===== src/rtl/ldu_stream_if.sv =====
// Command and pixel-stream bundle for the line drawer: a command handshake from
// the GPU decoder and a valid/ready pixel stream towards the framebuffer port.
`timescale 1ns/1ps
interface ldu_stream_if #(parameter int COORD_W = 7);
  logic               start;
  logic               cmd_ready;
  logic [COORD_W-1:0] x0;
  logic [COORD_W-1:0] y0;
  logic [COORD_W-1:0] x1;
  logic [COORD_W-1:0] y1;
  logic               abort;
  logic               pix_valid;
  logic               pix_ready;
  logic [COORD_W-1:0] xOut;
  logic [COORD_W-1:0] yOut;
  logic               pix_last;
  logic               is_drawing;
  logic               done;

  modport master (
    output start, x0, y0, x1, y1, abort, pix_ready,
    input  cmd_ready, pix_valid, xOut, yOut, pix_last, is_drawing, done
  );

  modport slave (
    input  start, x0, y0, x1, y1, abort, pix_ready,
    output cmd_ready, pix_valid, xOut, yOut, pix_last, is_drawing, done
  );
endinterface


===== src/rtl/ldu_stream.sv =====
// Bresenham line rasteriser for all octants: one segment per command,
// streamed out one pixel per accepted handshake, with last-pixel flag and done pulse.
`timescale 1ns/1ps
module ldu_stream #(
  parameter int COORD_W = 7
) (
  input logic         clk,
  input logic         reset,
  ldu_stream_if.slave bus
);
  localparam int EW = COORD_W + 3;
  localparam logic [COORD_W-1:0]   ONE_C  = {{(COORD_W-1){1'b0}}, 1'b1};
  localparam logic signed [EW-1:0] ZERO_E = {EW{1'b0}};

  typedef enum logic [0:0] {IDLE = 1'b0, DRAW = 1'b1} state_t;

  state_t                state_r, state_s;
  logic [COORD_W-1:0]    x_r, y_r, x1_r, y1_r;
  logic [COORD_W-1:0]    x_s, y_s, x1_s, y1_s;
  logic signed [EW-1:0]  dx_r, dy_r, err_r;
  logic signed [EW-1:0]  dx_s, dy_s, err_s;
  logic                  sx_r, sy_r, sx_s, sy_s;
  logic                  pix_last_r, pix_last_s;
  logic                  done_r, done_s;

  logic [COORD_W-1:0]    abs_dx_s, abs_dy_s;
  logic signed [EW-1:0]  start_dx_s, start_dy_s;
  logic signed [EW-1:0]  e2_s, err_step_s;
  logic                  step_x_s, step_y_s;
  logic [COORD_W-1:0]    x_nx_s, y_nx_s;

  // Command-time terms: dx is non-negative, dy is stored negated as Bresenham expects
  assign abs_dx_s   = (bus.x1 >= bus.x0) ? (bus.x1 - bus.x0) : (bus.x0 - bus.x1);
  assign abs_dy_s   = (bus.y1 >= bus.y0) ? (bus.y1 - bus.y0) : (bus.y0 - bus.y1);
  assign start_dx_s = signed'({3'b000, abs_dx_s});
  assign start_dy_s = -signed'({3'b000, abs_dy_s});

  // Both step decisions use the same e2 taken from the pre-step error
  assign e2_s       = err_r <<< 1;
  assign step_x_s   = (e2_s >= dy_r);
  assign step_y_s   = (e2_s <= dx_r);
  assign err_step_s = err_r + (step_x_s ? dy_r : ZERO_E) + (step_y_s ? dx_r : ZERO_E);
  assign x_nx_s     = step_x_s ? (sx_r ? (x_r + ONE_C) : (x_r - ONE_C)) : x_r;
  assign y_nx_s     = step_y_s ? (sy_r ? (y_r + ONE_C) : (y_r - ONE_C)) : y_r;

  // Next-state and datapath update
  always_comb begin
    state_s    = state_r;
    x_s        = x_r;
    y_s        = y_r;
    x1_s       = x1_r;
    y1_s       = y1_r;
    dx_s       = dx_r;
    dy_s       = dy_r;
    err_s      = err_r;
    sx_s       = sx_r;
    sy_s       = sy_r;
    pix_last_s = pix_last_r;
    done_s     = 1'b0;
    case (state_r)
      IDLE: begin
        if (bus.start) begin
          state_s    = DRAW;
          x_s        = bus.x0;
          y_s        = bus.y0;
          x1_s       = bus.x1;
          y1_s       = bus.y1;
          dx_s       = start_dx_s;
          dy_s       = start_dy_s;
          err_s      = start_dx_s + start_dy_s;
          sx_s       = (bus.x0 < bus.x1);
          sy_s       = (bus.y0 < bus.y1);
          pix_last_s = (bus.x0 == bus.x1) && (bus.y0 == bus.y1);
        end else begin
          state_s = IDLE;
        end
      end
      DRAW: begin
        if (bus.abort) begin
          state_s    = IDLE;
          pix_last_s = 1'b0;
        end else if (bus.pix_ready) begin
          if (pix_last_r) begin
            state_s    = IDLE;
            pix_last_s = 1'b0;
            done_s     = 1'b1;
          end else begin
            x_s        = x_nx_s;
            y_s        = y_nx_s;
            err_s      = err_step_s;
            pix_last_s = (x_nx_s == x1_r) && (y_nx_s == y1_r);
          end
        end else begin
          state_s = DRAW;
        end
      end
      default: begin
        state_s    = IDLE;
        pix_last_s = 1'b0;
      end
    endcase
  end

  // State and datapath registers
  always_ff @(posedge clk) begin
    if (reset) begin
      state_r    <= IDLE;
      x_r        <= {COORD_W{1'b0}};
      y_r        <= {COORD_W{1'b0}};
      x1_r       <= {COORD_W{1'b0}};
      y1_r       <= {COORD_W{1'b0}};
      dx_r       <= ZERO_E;
      dy_r       <= ZERO_E;
      err_r      <= ZERO_E;
      sx_r       <= 1'b0;
      sy_r       <= 1'b0;
      pix_last_r <= 1'b0;
      done_r     <= 1'b0;
    end else begin
      state_r    <= state_s;
      x_r        <= x_s;
      y_r        <= y_s;
      x1_r       <= x1_s;
      y1_r       <= y1_s;
      dx_r       <= dx_s;
      dy_r       <= dy_s;
      err_r      <= err_s;
      sx_r       <= sx_s;
      sy_r       <= sy_s;
      pix_last_r <= pix_last_s;
      done_r     <= done_s;
    end
  end

  assign bus.cmd_ready  = (state_r == IDLE);
  assign bus.pix_valid  = (state_r == DRAW);
  assign bus.is_drawing = (state_r == DRAW);
  assign bus.xOut       = x_r;
  assign bus.yOut       = y_r;
  assign bus.pix_last   = pix_last_r;
  assign bus.done       = done_r;
endmodule


===== src/flat_wrapper.sv =====
// flat-port wrapper written by rule: the top's interface ports become plain ports
module ldu_stream_flat 
#(
  parameter int COORD_W = 7
)
  (clk, reset, bus_start, bus_x0, bus_y0, bus_x1, bus_y1, bus_abort, bus_pix_ready, bus_cmd_ready, bus_pix_valid, bus_xOut, bus_yOut, bus_pix_last, bus_is_drawing, bus_done);
  ldu_stream_if #(.COORD_W(COORD_W)) bus_i ();
  input logic clk;
  input logic reset;
  input wire logic [$bits(bus_i.start)-1:0] bus_start;
  input wire logic [$bits(bus_i.x0)-1:0] bus_x0;
  input wire logic [$bits(bus_i.y0)-1:0] bus_y0;
  input wire logic [$bits(bus_i.x1)-1:0] bus_x1;
  input wire logic [$bits(bus_i.y1)-1:0] bus_y1;
  input wire logic [$bits(bus_i.abort)-1:0] bus_abort;
  input wire logic [$bits(bus_i.pix_ready)-1:0] bus_pix_ready;
  output wire logic [$bits(bus_i.cmd_ready)-1:0] bus_cmd_ready;
  output wire logic [$bits(bus_i.pix_valid)-1:0] bus_pix_valid;
  output wire logic [$bits(bus_i.xOut)-1:0] bus_xOut;
  output wire logic [$bits(bus_i.yOut)-1:0] bus_yOut;
  output wire logic [$bits(bus_i.pix_last)-1:0] bus_pix_last;
  output wire logic [$bits(bus_i.is_drawing)-1:0] bus_is_drawing;
  output wire logic [$bits(bus_i.done)-1:0] bus_done;
  assign bus_i.start = bus_start;
  assign bus_i.x0 = bus_x0;
  assign bus_i.y0 = bus_y0;
  assign bus_i.x1 = bus_x1;
  assign bus_i.y1 = bus_y1;
  assign bus_i.abort = bus_abort;
  assign bus_i.pix_ready = bus_pix_ready;
  assign bus_cmd_ready = bus_i.cmd_ready;
  assign bus_pix_valid = bus_i.pix_valid;
  assign bus_xOut = bus_i.xOut;
  assign bus_yOut = bus_i.yOut;
  assign bus_pix_last = bus_i.pix_last;
  assign bus_is_drawing = bus_i.is_drawing;
  assign bus_done = bus_i.done;
  ldu_stream #(.COORD_W(COORD_W)) u_core (.clk(clk), .reset(reset), .bus(bus_i));
endmodule

===== config.mk =====
export PLATFORM = asap7
export DESIGN_NAME = ldu_stream_flat
export DESIGN_NICKNAME = d
export VERILOG_FILES = /design/src/rtl/ldu_stream_if.sv /design/src/rtl/ldu_stream.sv /design/src/flat_wrapper.sv
export SDC_FILE = /design/constraint.sdc
export NUM_CORES = 1
export LEC_CHECK = 0
export BUFFER_PORTS_ARGS = -buffer_cell BUFx3_ASAP7_75t_R
export CORE_UTILIZATION = 54
export CORNER = WC
export CTS_BUF_LIST = BUFx4_ASAP7_75t_R BUFx8_ASAP7_75t_R
export CTS_CLUSTER_SIZE = 25
export DETAILED_ROUTE_END_ITERATION = 16
export PLACE_DENSITY = 0.75
export SYNTH_ARGS = -nofsm -noshare
export SYNTH_HDL_FRONTEND = slang
export SYNTH_SLANG_ARGS = --single-unit

===== constraint.sdc =====
# times in ps, capacitances in fF
create_clock -name clk -period 1280 [get_ports clk]
set_input_delay 128 -clock clk [delete_from_list [all_inputs] [get_ports clk]]
set_output_delay 128 -clock clk [all_outputs]
set_load 5 [all_outputs]

==> metrics.log, run 1 <==
[metrics] Net Sw Power: about 0.078 mW
[metrics] Most Frequent Cell on Critical Path: MAJx2
[metrics] required time reported for the critical path endpoint: approximately 1400 ps
[metrics] amount of wire on M4 after detailed routing: about 150 um
[metrics] half-perimeter wire length of the detailed placement result: 1.24 mm
[metrics] share of post-route cells with drive strength above 1: a little over two fifths
[metrics] part of the total power dissipated in combinational logic: 57.3%
[metrics] DRC violations left: 0
[metrics] relative area change from synthesis to final layout: 4.83%
[metrics] shortest period the worst path allows: roughly 1000 ps
[metrics] Post-CTS Resized: 0
[metrics] core footprint: roughly 150 um^2
[metrics] CTS Root Cell: BUFx4
[metrics] area share of fa/ha/maj cells after synthesis: under 10%
[metrics] classification of the worst setup path: flip-flop to flip-flop
[metrics] DIE HEIGHT: approximately 14 um
[metrics] Internal Dissipation: approximately 0.13 mW
[metrics] length of routed M3 wiring: around 820 um
[metrics] Slew Limit Fails: 0
[metrics] clock network latency to the later pin of the worst-skew pair: 92 ps
[metrics] Post-Syn Area: 80.8 um^2
[metrics] Post-Place Cell Area: 83.0 um^2
[metrics] summed area of non-filler cells in the final layout: between 80 and 90 um^2
[metrics] arrival time at the worst endpoint: 1132 ps
[metrics] final hold violation count: 0
[metrics] Relative slew margins: ~17%
[metrics] Synthesized Nets: 730
[metrics] number of buffers created by CTS: 9
[metrics] vias after detailed routing: ~5800
[metrics] cell with the biggest individual delay on the critical path: AO32x1
[metrics] fraction of power consumed by the clock network: between 10% and 20%
[metrics] Post-DRT Antenna Nets: 0
[metrics] xor and xnor area share after synthesis: between 10% and 20%
[metrics] Hold Buf Count CTS: 0
[metrics] register share of total power: about a quarter
[metrics] standard-cell rows: 45
[metrics] Worst Clk Skew: 6.43 ps
[metrics] area of the die: 203 um^2
[metrics] via count of the first global-routing pass: between 5000 and 6000
[metrics] global-route wire length before repair: between 2 and 3 mm
[metrics] DR pass1 iterations: 4
[metrics] critical path, cell by cell: INVx1 -> AO21x1 -> AO22x1 -> AO222x2 -> AO32x1 -> OR2x2 -> FAx1 -> NAND2x1 -> FAx1 -> INVx1 -> MAJx2 -> MAJx2 -> MAJx2 -> MAJx2 -> XNOR2x2 -> XNOR2x2 -> AO21x1 -> OA21x2
[metrics] number of cell instances on the worst register-to-register path: 18
[metrics] achievable frequency: about 960 MHz
[metrics] number of top-level design ports: 52
[metrics] # H-tree levels: 3
[metrics] clock-pin slew on the worst setup and hold paths: about 32 ps
[metrics] Util after Layout: 57.1%
[metrics] overall fraction of global-route tracks in use: between 10% and 20%
[metrics] leakage power total: about 900 nW
[metrics] die outline width: around 14 um
[metrics] gate count after technology mapping: approximately 700
[metrics] register area share after synthesis: between 20 and 25%
[metrics] simple-gate area share of the yosys netlist: roughly 22%
[metrics] Critical Path Max Stage Delay: 133 ps
[metrics] CTS tree: done
[metrics] maximum vdd ir drop: between 0.0006 and 0.0007 V
[metrics] Avg Cell Area, Syn: roughly 0.12 um^2
[metrics] vias per cell: about 7.5
[metrics] crit path launch type: flip-flop
[metrics] routed wire length per instance: between 2 and 2.5 um
[metrics] initial detailed-routing violation count: between 100 and 150
[metrics] maxcap violations: 0
[metrics] pin count of the biggest net entering global routing: 56
[metrics] capturing element type of the critical path: flip-flop
[metrics] Max Root-Sink Buffers: 2
[metrics] hold depth: 3
[metrics] CP max FO: 19
[metrics] Congestion Overflow GR: 0
[metrics] Num Clock Sinks: 57
[metrics] main combinational cell family by area after synthesis: compound AO/OA/AOI/OAI gates
[metrics] Total Wirelength: 1.63 mm
[metrics] input/output buffers: around 50
[metrics] number of nets in the layout: between 700 and 800
[metrics] routed length on M2: just over 600 um
[metrics] type of the worst min-delay path: input pin to flip-flop
[metrics] RSZ-0062 raised after global routing: no
[metrics] number of different library cells in the post-synthesis netlist: 45
[metrics] Placer Congestion: between 0.5 and 0.6
[metrics] effective utilization at floorplan: a little over half
[metrics] post-CTS setup buffer count: 0
[metrics] outcome: complete, no violations
[metrics] flip-flop and latch count after synthesis: 57
[metrics] net switching share of the total power: a little under two fifths
[metrics] Setup Viol. Count Final: 0
[metrics] Post-Route Hold Slack: 72.6 ps
[metrics] Synth Warn #: 1
[metrics] power density of the placed cells: around 2400 nW/um^2
[metrics] pin slew with the least headroom to its limit: between 200 and 300 ps
[metrics] Ant. Diodes: 0
[metrics] compound-cell area share of the yosys netlist: 25.0%
[metrics] final critical-path share of the clock period: 81.5%
[metrics] final-layout setup total negative slack: 0 ps
==> Yosys cell counts, drive strengths merged <==
library cell	n	area share, %
AO222	3	0.65
BUF	66	6.4
FA	17	4.3
AO211	1	0.29
NAND3	4	0.79
AND2	26	2.9
AO221	3	0.54
AND5	1	0.14
OR4	6	0.76
OA22	3	0.54
OR2	13	1.4
OAI21	6	0.87
OR3	19	2.1
NOR2	28	3.0
AO22	7	1.2
OA21	23	2.9
AO32	7	1.0
AOI221	1	0.25
OAI22	2	0.36
OR5	5	0.72
AO31	2	0.58
AND3	10	1.1
NOR3	1	0.20
AOI211	9	1.9
OA211	51	7.4
AOI22	1	0.18
AND4	6	0.76
MAJ	24	3.9
XOR2	19	3.8
AOI21	9	1.3
DFFHQN	57	21
AO21	47	5.1
NAND2	74	8.0
INV	80	4.4
XNOR2	49	9.7
==> path summary, 6_finish.rpt <==
| kind | startpoint | endpoint | slack [ps] |
|---|---|---|---|
| worst max-delay path | u_core.err_r[0] | u_core.err_r[7] | 236 |
| worst min-delay path | bus_abort | u_core.bus.done | 73 |
| worst max register to register | u_core.err_r[0] | u_core.err_r[7] | 236 |
| worst min register to register | u_core.bus.yOut[6] | u_core.bus.yOut[6] | 88 |
==> worst max-delay path, delay by kind of cell (launching register included) <==
family | cells | cell delay [ps]
AOI/OAI and AO/OA | 6 | 338
xor gates and xnor gates | 2 | 97
adders and majority gates | 6 | 322
buffers and inverters | 2 | 63
DFF | 1 | 108
and+or+nand+nor | 2 | 112
==> per-layer routing <==
layer	vias to the layer above	share of wire, %	track usage (%)
M7	-	0	0
M1	2243	-	-
M3	360	51	21.2
M4	43	9.4	2.42
M5	0	2.4	2.35
M2	3178	38	23.2
M6	0	0	0
==> per-stage QoR <==
stage | std cells | setup WS (ps) | total power, mW
floorplan | 680 | 303 | 0.162
global placement | 758 | 255 | 0.172
CTS | 774 | 238 | 0.206
finish | 774 | 236 | 0.206
detailed placement | 758 | 242 | 0.173
global route | 774 | 207 | 0.213
==> state kept, by name, summed over array words and instances, names as in the netlist, 7 cells and up <==
register,count
u_core.bus.xOut,7
u_core.bus.yOut,7
u_core.dx_r,7
u_core.dy_r,8
u_core.err_r,9
u_core.x1_r,7
u_core.y1_r,7
==> power groups by stage <==
stage / clock [mW] / combinational [mW] / sequential (mW)
2_1_floorplan: 0 / 0.107 / 0.0546
3_3_place_gp: 0 / 0.116 / 0.0557
3_5_place_dp: 0 / 0.117 / 0.0558
4_1_cts: 0.0336 / 0.118 / 0.0543
5_1_grt: 0.0352 / 0.123 / 0.0548
6_report: 0.0334 / 0.118 / 0.0544
==> area by class of cell <==
cell class,instances,area [um^2]
Inverter,80,3.56
Tap cell,90,2.62
Timing Repair Buffer,54,4.69
Clock inverter,4,0.306
Clock buffer,12,1.44
Sequential cell,57,16.6
Fill cell,791,63.6
Multi-Input combinational cell,477,55.5
==> cells in the final DEF, fill, tap and decap left out, types with 13 or more instances in the layout <==
| cell type | n |
|---|---|
| OR3x1 | 19 |
| NOR2x1 | 28 |
| AO21x1 | 46 |
| OR2x2 | 13 |
| OA211x2 | 51 |
| INVx1 | 77 |
| BUFx3 | 52 |
| FAx1 | 17 |
| NAND2x1 | 74 |
| XNOR2x2 | 48 |
| XOR2x2 | 19 |
| AND2x2 | 25 |
| MAJx2 | 24 |
| DFFHQNx1 | 56 |
| OA21x2 | 23 |
==> cells by family (layout without fill, tap and decap cells) <==
family | after synthesis | count (layout)
xor gates and xnor gates | 68 | 68
DFF | 57 | 57
and+or+nand+nor | 193 | 193
adders and majority gates | 41 | 41
buffers and inverters | 146 | 150
AOI/OAI and AO/OA | 175 | 175
Power figures use the tool's default switching activity.
==> inputs of run 2 (changes only) <==
PLACE_DENSITY = 0.78   (was 0.75)
clock period = 900 ps   (was 1280 ps; I/O delays follow)
==> metrics.log, run 2 (synthesis gave the netlist of run 1 again) <==
[metrics] multi-input combinational cell area: 55.6 um^2 (was 55.5 um^2)
[metrics] critical path, cell by cell: INVx1 -> MAJx2 -> AO21x1 -> AO222x2 -> OA211x2 -> AO221x1 -> BUFx3 -> AO21x1 -> FAx1 -> INVx1 -> FAx1 -> INVx1 -> MAJx2 -> MAJx2 -> MAJx2 -> MAJx2 -> XNOR2x2 -> XNOR2x2 -> AO21x1 -> OA21x2 (was INVx1 -> AO21x1 -> AO22x1 -> AO222x2 -> AO32x1 -> OR2x2 -> FAx1 -> NAND2x1 -> FAx1 -> INVx1 -> MAJx2 -> MAJx2 -> MAJx2 -> MAJx2 -> XNOR2x2 -> XNOR2x2 -> AO21x1 -> OA21x2)
[metrics] classification of the worst setup path: flip-flop to flip-flop (unchanged)
[metrics] half-perimeter wire length of the detailed placement result: 1.31 mm (was 1.24 mm)
[metrics] total power consumption of the routed design: 0.299 mW (was 0.206 mW)
[metrics] Worst Clk Skew: 7.22 ps (was 6.43 ps)
[metrics] Net Sw Power: 0.117 mW (was 0.0777 mW)
[metrics] clock network latency to the later pin of the worst-skew pair: 94 ps (was 92 ps)
[metrics] RSZ-0062 raised after global routing: yes (was no)
[metrics] final critical-path share of the clock period: 103% (was 81.5%)
[metrics] delay-heaviest family, CP: adder cells (was compound AO/OA/AOI/OAI gates)
[metrics] Max Root-Sink Buffers: 2 (unchanged)
[metrics] # H-tree levels: 3 (unchanged)
[metrics] net switching share of the total power: 39.0% (was 37.8%)
[metrics] register with the most flip-flops: u_core.err_r (unchanged)
[metrics] relative area change from synthesis to final layout: 8.62% (was 4.83%)
[metrics] DR pass1 iterations: 4 (unchanged)
[metrics] achievable frequency: 1080 MHz (was 958 MHz)
[metrics] Slew Limit Fails: 0 (unchanged)
[metrics] Total Wirelength: 1.68 mm (was 1.63 mm)
[metrics] maxcap violations: 0 (unchanged)
[metrics] Post-Place Cell Area: 85.5 um^2 (was 83.0 um^2)
[metrics] share of post-route cells with drive strength above 1: 46.0% (was 42.5%)
[metrics] initial detailed-routing violation count: 124 (was 117)
[metrics] number of cell instances on the worst register-to-register path: 20 (was 18)
[metrics] post-route worst setup slack: -29.7 ps (was 236 ps)
[metrics] required time reported for the critical path endpoint: 990 ps (was 1369 ps)
[metrics] vias after detailed routing: 6002 (was 5824)
[metrics] Congestion Overflow GR: 0 (unchanged)
[metrics] largest registers: u_core.err_r (9), u_core.dy_r (8) (unchanged)
[metrics] Critical Path Max Stage Delay: 85 ps (was 133 ps)
[metrics] crit path launch type: flip-flop (unchanged)
[metrics] vias per cell: 7.39 (was 7.52)
[metrics] register share of total power: 25.6% (was 26.4%)
[metrics] Setup Viol. Count Final: 2 (was 0)
[metrics] Internal Dissipation: 0.182 mW (was 0.127 mW)
[metrics] worst setup path end: u_core.err_r[7] (unchanged)
[metrics] pin count of the biggest net entering global routing: 44 (was 56)
[metrics] R2R Setup Slk: -30 ps (was 236 ps)
[metrics] standard-cell rows: 45 (unchanged)
[metrics] DRC violations left: 0 (unchanged)
[metrics] fraction of power consumed by the clock network: 14.9% (was 16.3%)
[metrics] area of the die: 203 um^2 (unchanged)
[metrics] CTS tree: done (unchanged)
[metrics] commonest non-fill, non-tap cells in the layout: INVx1 (75), NAND2x1 (74), DFFHQNx1 (56), BUFx3 (55), OA211x2 (51) (was INVx1 (77), NAND2x1 (74), DFFHQNx1 (56), BUFx3 (52), OA211x2 (51))
[metrics] core footprint: 148 um^2 (unchanged)
[metrics] CTS Root Cell: BUFx4 (unchanged)
[metrics] launching element of the worst setup path: u_core.dy_r[0] (was u_core.err_r[0])
[metrics] routed wire length per instance: 2.07 um (was 2.11 um)
[metrics] outcome: finished, violations left (was complete, no violations)
[metrics] final hold violation count: 0 (unchanged)
[metrics] capturing element type of the critical path: flip-flop (unchanged)
[metrics] global-route wire length before repair: 2.72 mm (was 2.60 mm)
[metrics] number of flip-flops under the largest register name: 9 (unchanged)
[metrics] CP max FO: 3 (was 19)
[metrics] count of buffer and inverter cells on the critical path: 4 (was 2)
[metrics] leakage power total: 951 nW (was 901 nW)
[metrics] overall fraction of global-route tracks in use: 10.6% (was 10.2%)
[metrics] number of buffers created by CTS: 9 (unchanged)
[metrics] arrival time at the worst endpoint: 1020 ps (was 1132 ps)
[metrics] total of fill cells in the finished design: 782 (was 791)
[metrics] Hold Buf Count CTS: 0 (unchanged)
[metrics] post-layout instance count excluding filler cells: 812 (was 774)
[metrics] part of the total power dissipated in combinational logic: 59.5% (was 57.3%)
[metrics] Register Area: 16.6 um^2 (unchanged)
[metrics] pin slew with the least headroom to its limit: 233 ps (was 265 ps)
[metrics] cell with the biggest individual delay on the critical path: DFFHQNx1 (was AO32x1)
[metrics] summed area of non-filler cells in the final layout: 87.8 um^2 (was 84.7 um^2)
[metrics] Most Frequent Cell on Critical Path: MAJx2 (unchanged)
[metrics] maximum vdd ir drop: 0.00110 V (was 0.000609 V)
[metrics] violations in the final reports: negative setup slack
[metrics] Relative slew margins: 27.2% (was 17.2%)
[metrics] type of the worst min-delay path: input pin to flip-flop (unchanged)
[metrics] number of nets in the layout: 767 (was 729)
[metrics] Num Clock Sinks: 57 (unchanged)
[metrics] clock-pin slew on the worst setup and hold paths: 37 ps (was 32 ps)
[metrics] via count of the first global-routing pass: 5605 (was 5424)
[metrics] effective utilization at floorplan: 54.5% (unchanged)
[metrics] number of top-level design ports: 52 (unchanged)
[metrics] source of the worst register-to-register timing path: u_core.dy_r[0] (was u_core.err_r[0])
[metrics] critical path depth in cells: 20 (was 18)
[metrics] Placed Instances: 789 (was 758)
[metrics] FF-to-FF End: u_core.err_r[7] (unchanged)
[metrics] Post-DRT Antenna Nets: 0 (unchanged)
[metrics] shortest period the worst path allows: 930 ps (was 1044 ps)
[metrics] Placer Congestion: 0.573 (was 0.582)
[metrics] commonest non-fill, non-tap cell in the layout: INVx1 (unchanged)
[metrics] Ant. Diodes: 0 (unchanged)
[metrics] die outline width: 14.2 um (unchanged)
[metrics] power density of the placed cells: 3410 nW/um^2 (was 2430 nW/um^2)
[metrics] DIE HEIGHT: 14.2 um (unchanged)
[metrics] input/output buffers: 51 (unchanged)
-- run 2: cell count changes in the layout (fill, tap and decap cells not counted), sizes merged --
cell | before | now
INV | 84 | 86
BUF | 66 | 101
CKINVDC | 0 | 1
-- run 2: power groups by stage --
| stage | clock, mW | sequential [mW] | combinational, mW |
|---|---|---|---|
| after detailed placement | 0 | 0.0787 | 0.175 |
| after floorplan | 0 | 0.0776 | 0.158 |
| final | 0.0446 | 0.0766 | 0.178 |
| after global placement | 0 | 0.0785 | 0.173 |
| after global routing | 0.0465 | 0.0771 | 0.186 |
| after CTS | 0.0447 | 0.0765 | 0.177 |
-- run 2: through the flow --
step | setup WS (ps) | hold WS, ps | setup TNS (ps) | util (%)
final | -29.7 | 32.1 | -55.4 | 59.2
after global routing | -60.7 | 28.6 | -146 | 59.2
after CTS | -34.2 | 31.4 | -62.2 | 59.1
after detailed placement | -52.4 | 88.3 | -113 | 57.6
after global placement | -30.9 | 85.6 | -56.4 | 57.6
after floorplan | -54.3 | 82.5 | -90.4 | -
-- run 2: worst reg2reg max path: cells and delay by family (launching register included) --
| family | cells | stage delay, ps |
|---|---|---|
| compound gates | 7 | 313 |
| xor+xnor | 2 | 96 |
| buf+inv | 4 | 113 |
| flops | 1 | 85 |
| fa+ha+maj | 7 | 320 |
-- run 2: worst min path at each step --
stage,startpoint,end,cells after the start
3_3_place_gp,u_core.bus.yOut[6],u_core.bus.yOut[6],1
4_1_cts,bus_abort,u_core.bus.done,3
5_1_grt,bus_abort,u_core.bus.done,3
3_5_place_dp,u_core.bus.yOut[6],u_core.bus.yOut[6],1
6_report,bus_abort,u_core.bus.done,3
2_1_floorplan,u_core.bus.yOut[6],u_core.bus.yOut[6],1
-- run 2: layout make-up --
cell class	count	area share (%)
multi-input combinational	477	63.3
clock inverter	7	0.980
inverter	80	4.09
tap	90	2.99
sequential	57	19.0
timing repair buffer	92	8.64
clock buffer	9	1.05
-- run 2: timing repair --
action	CTS	global route
cloned	0	0
endpoints found under the setup margin	3	3
setup buffers	5	2
pin swaps	8	6
hold endpoints to repair	0	0
gates resized for setup	1	0
-- run 2: per-layer routing --
layer / vias up / global-route usage [%] / wire (um)
M6: 0 / 0 / 0
M1: 2319 / - / -
M4: 45 / 2.80 / 156
M7: - / 0 / 0
M3: 360 / 23.0 / 877
M2: 3278 / 23.6 / 614
M5: 0 / 1.77 / 34
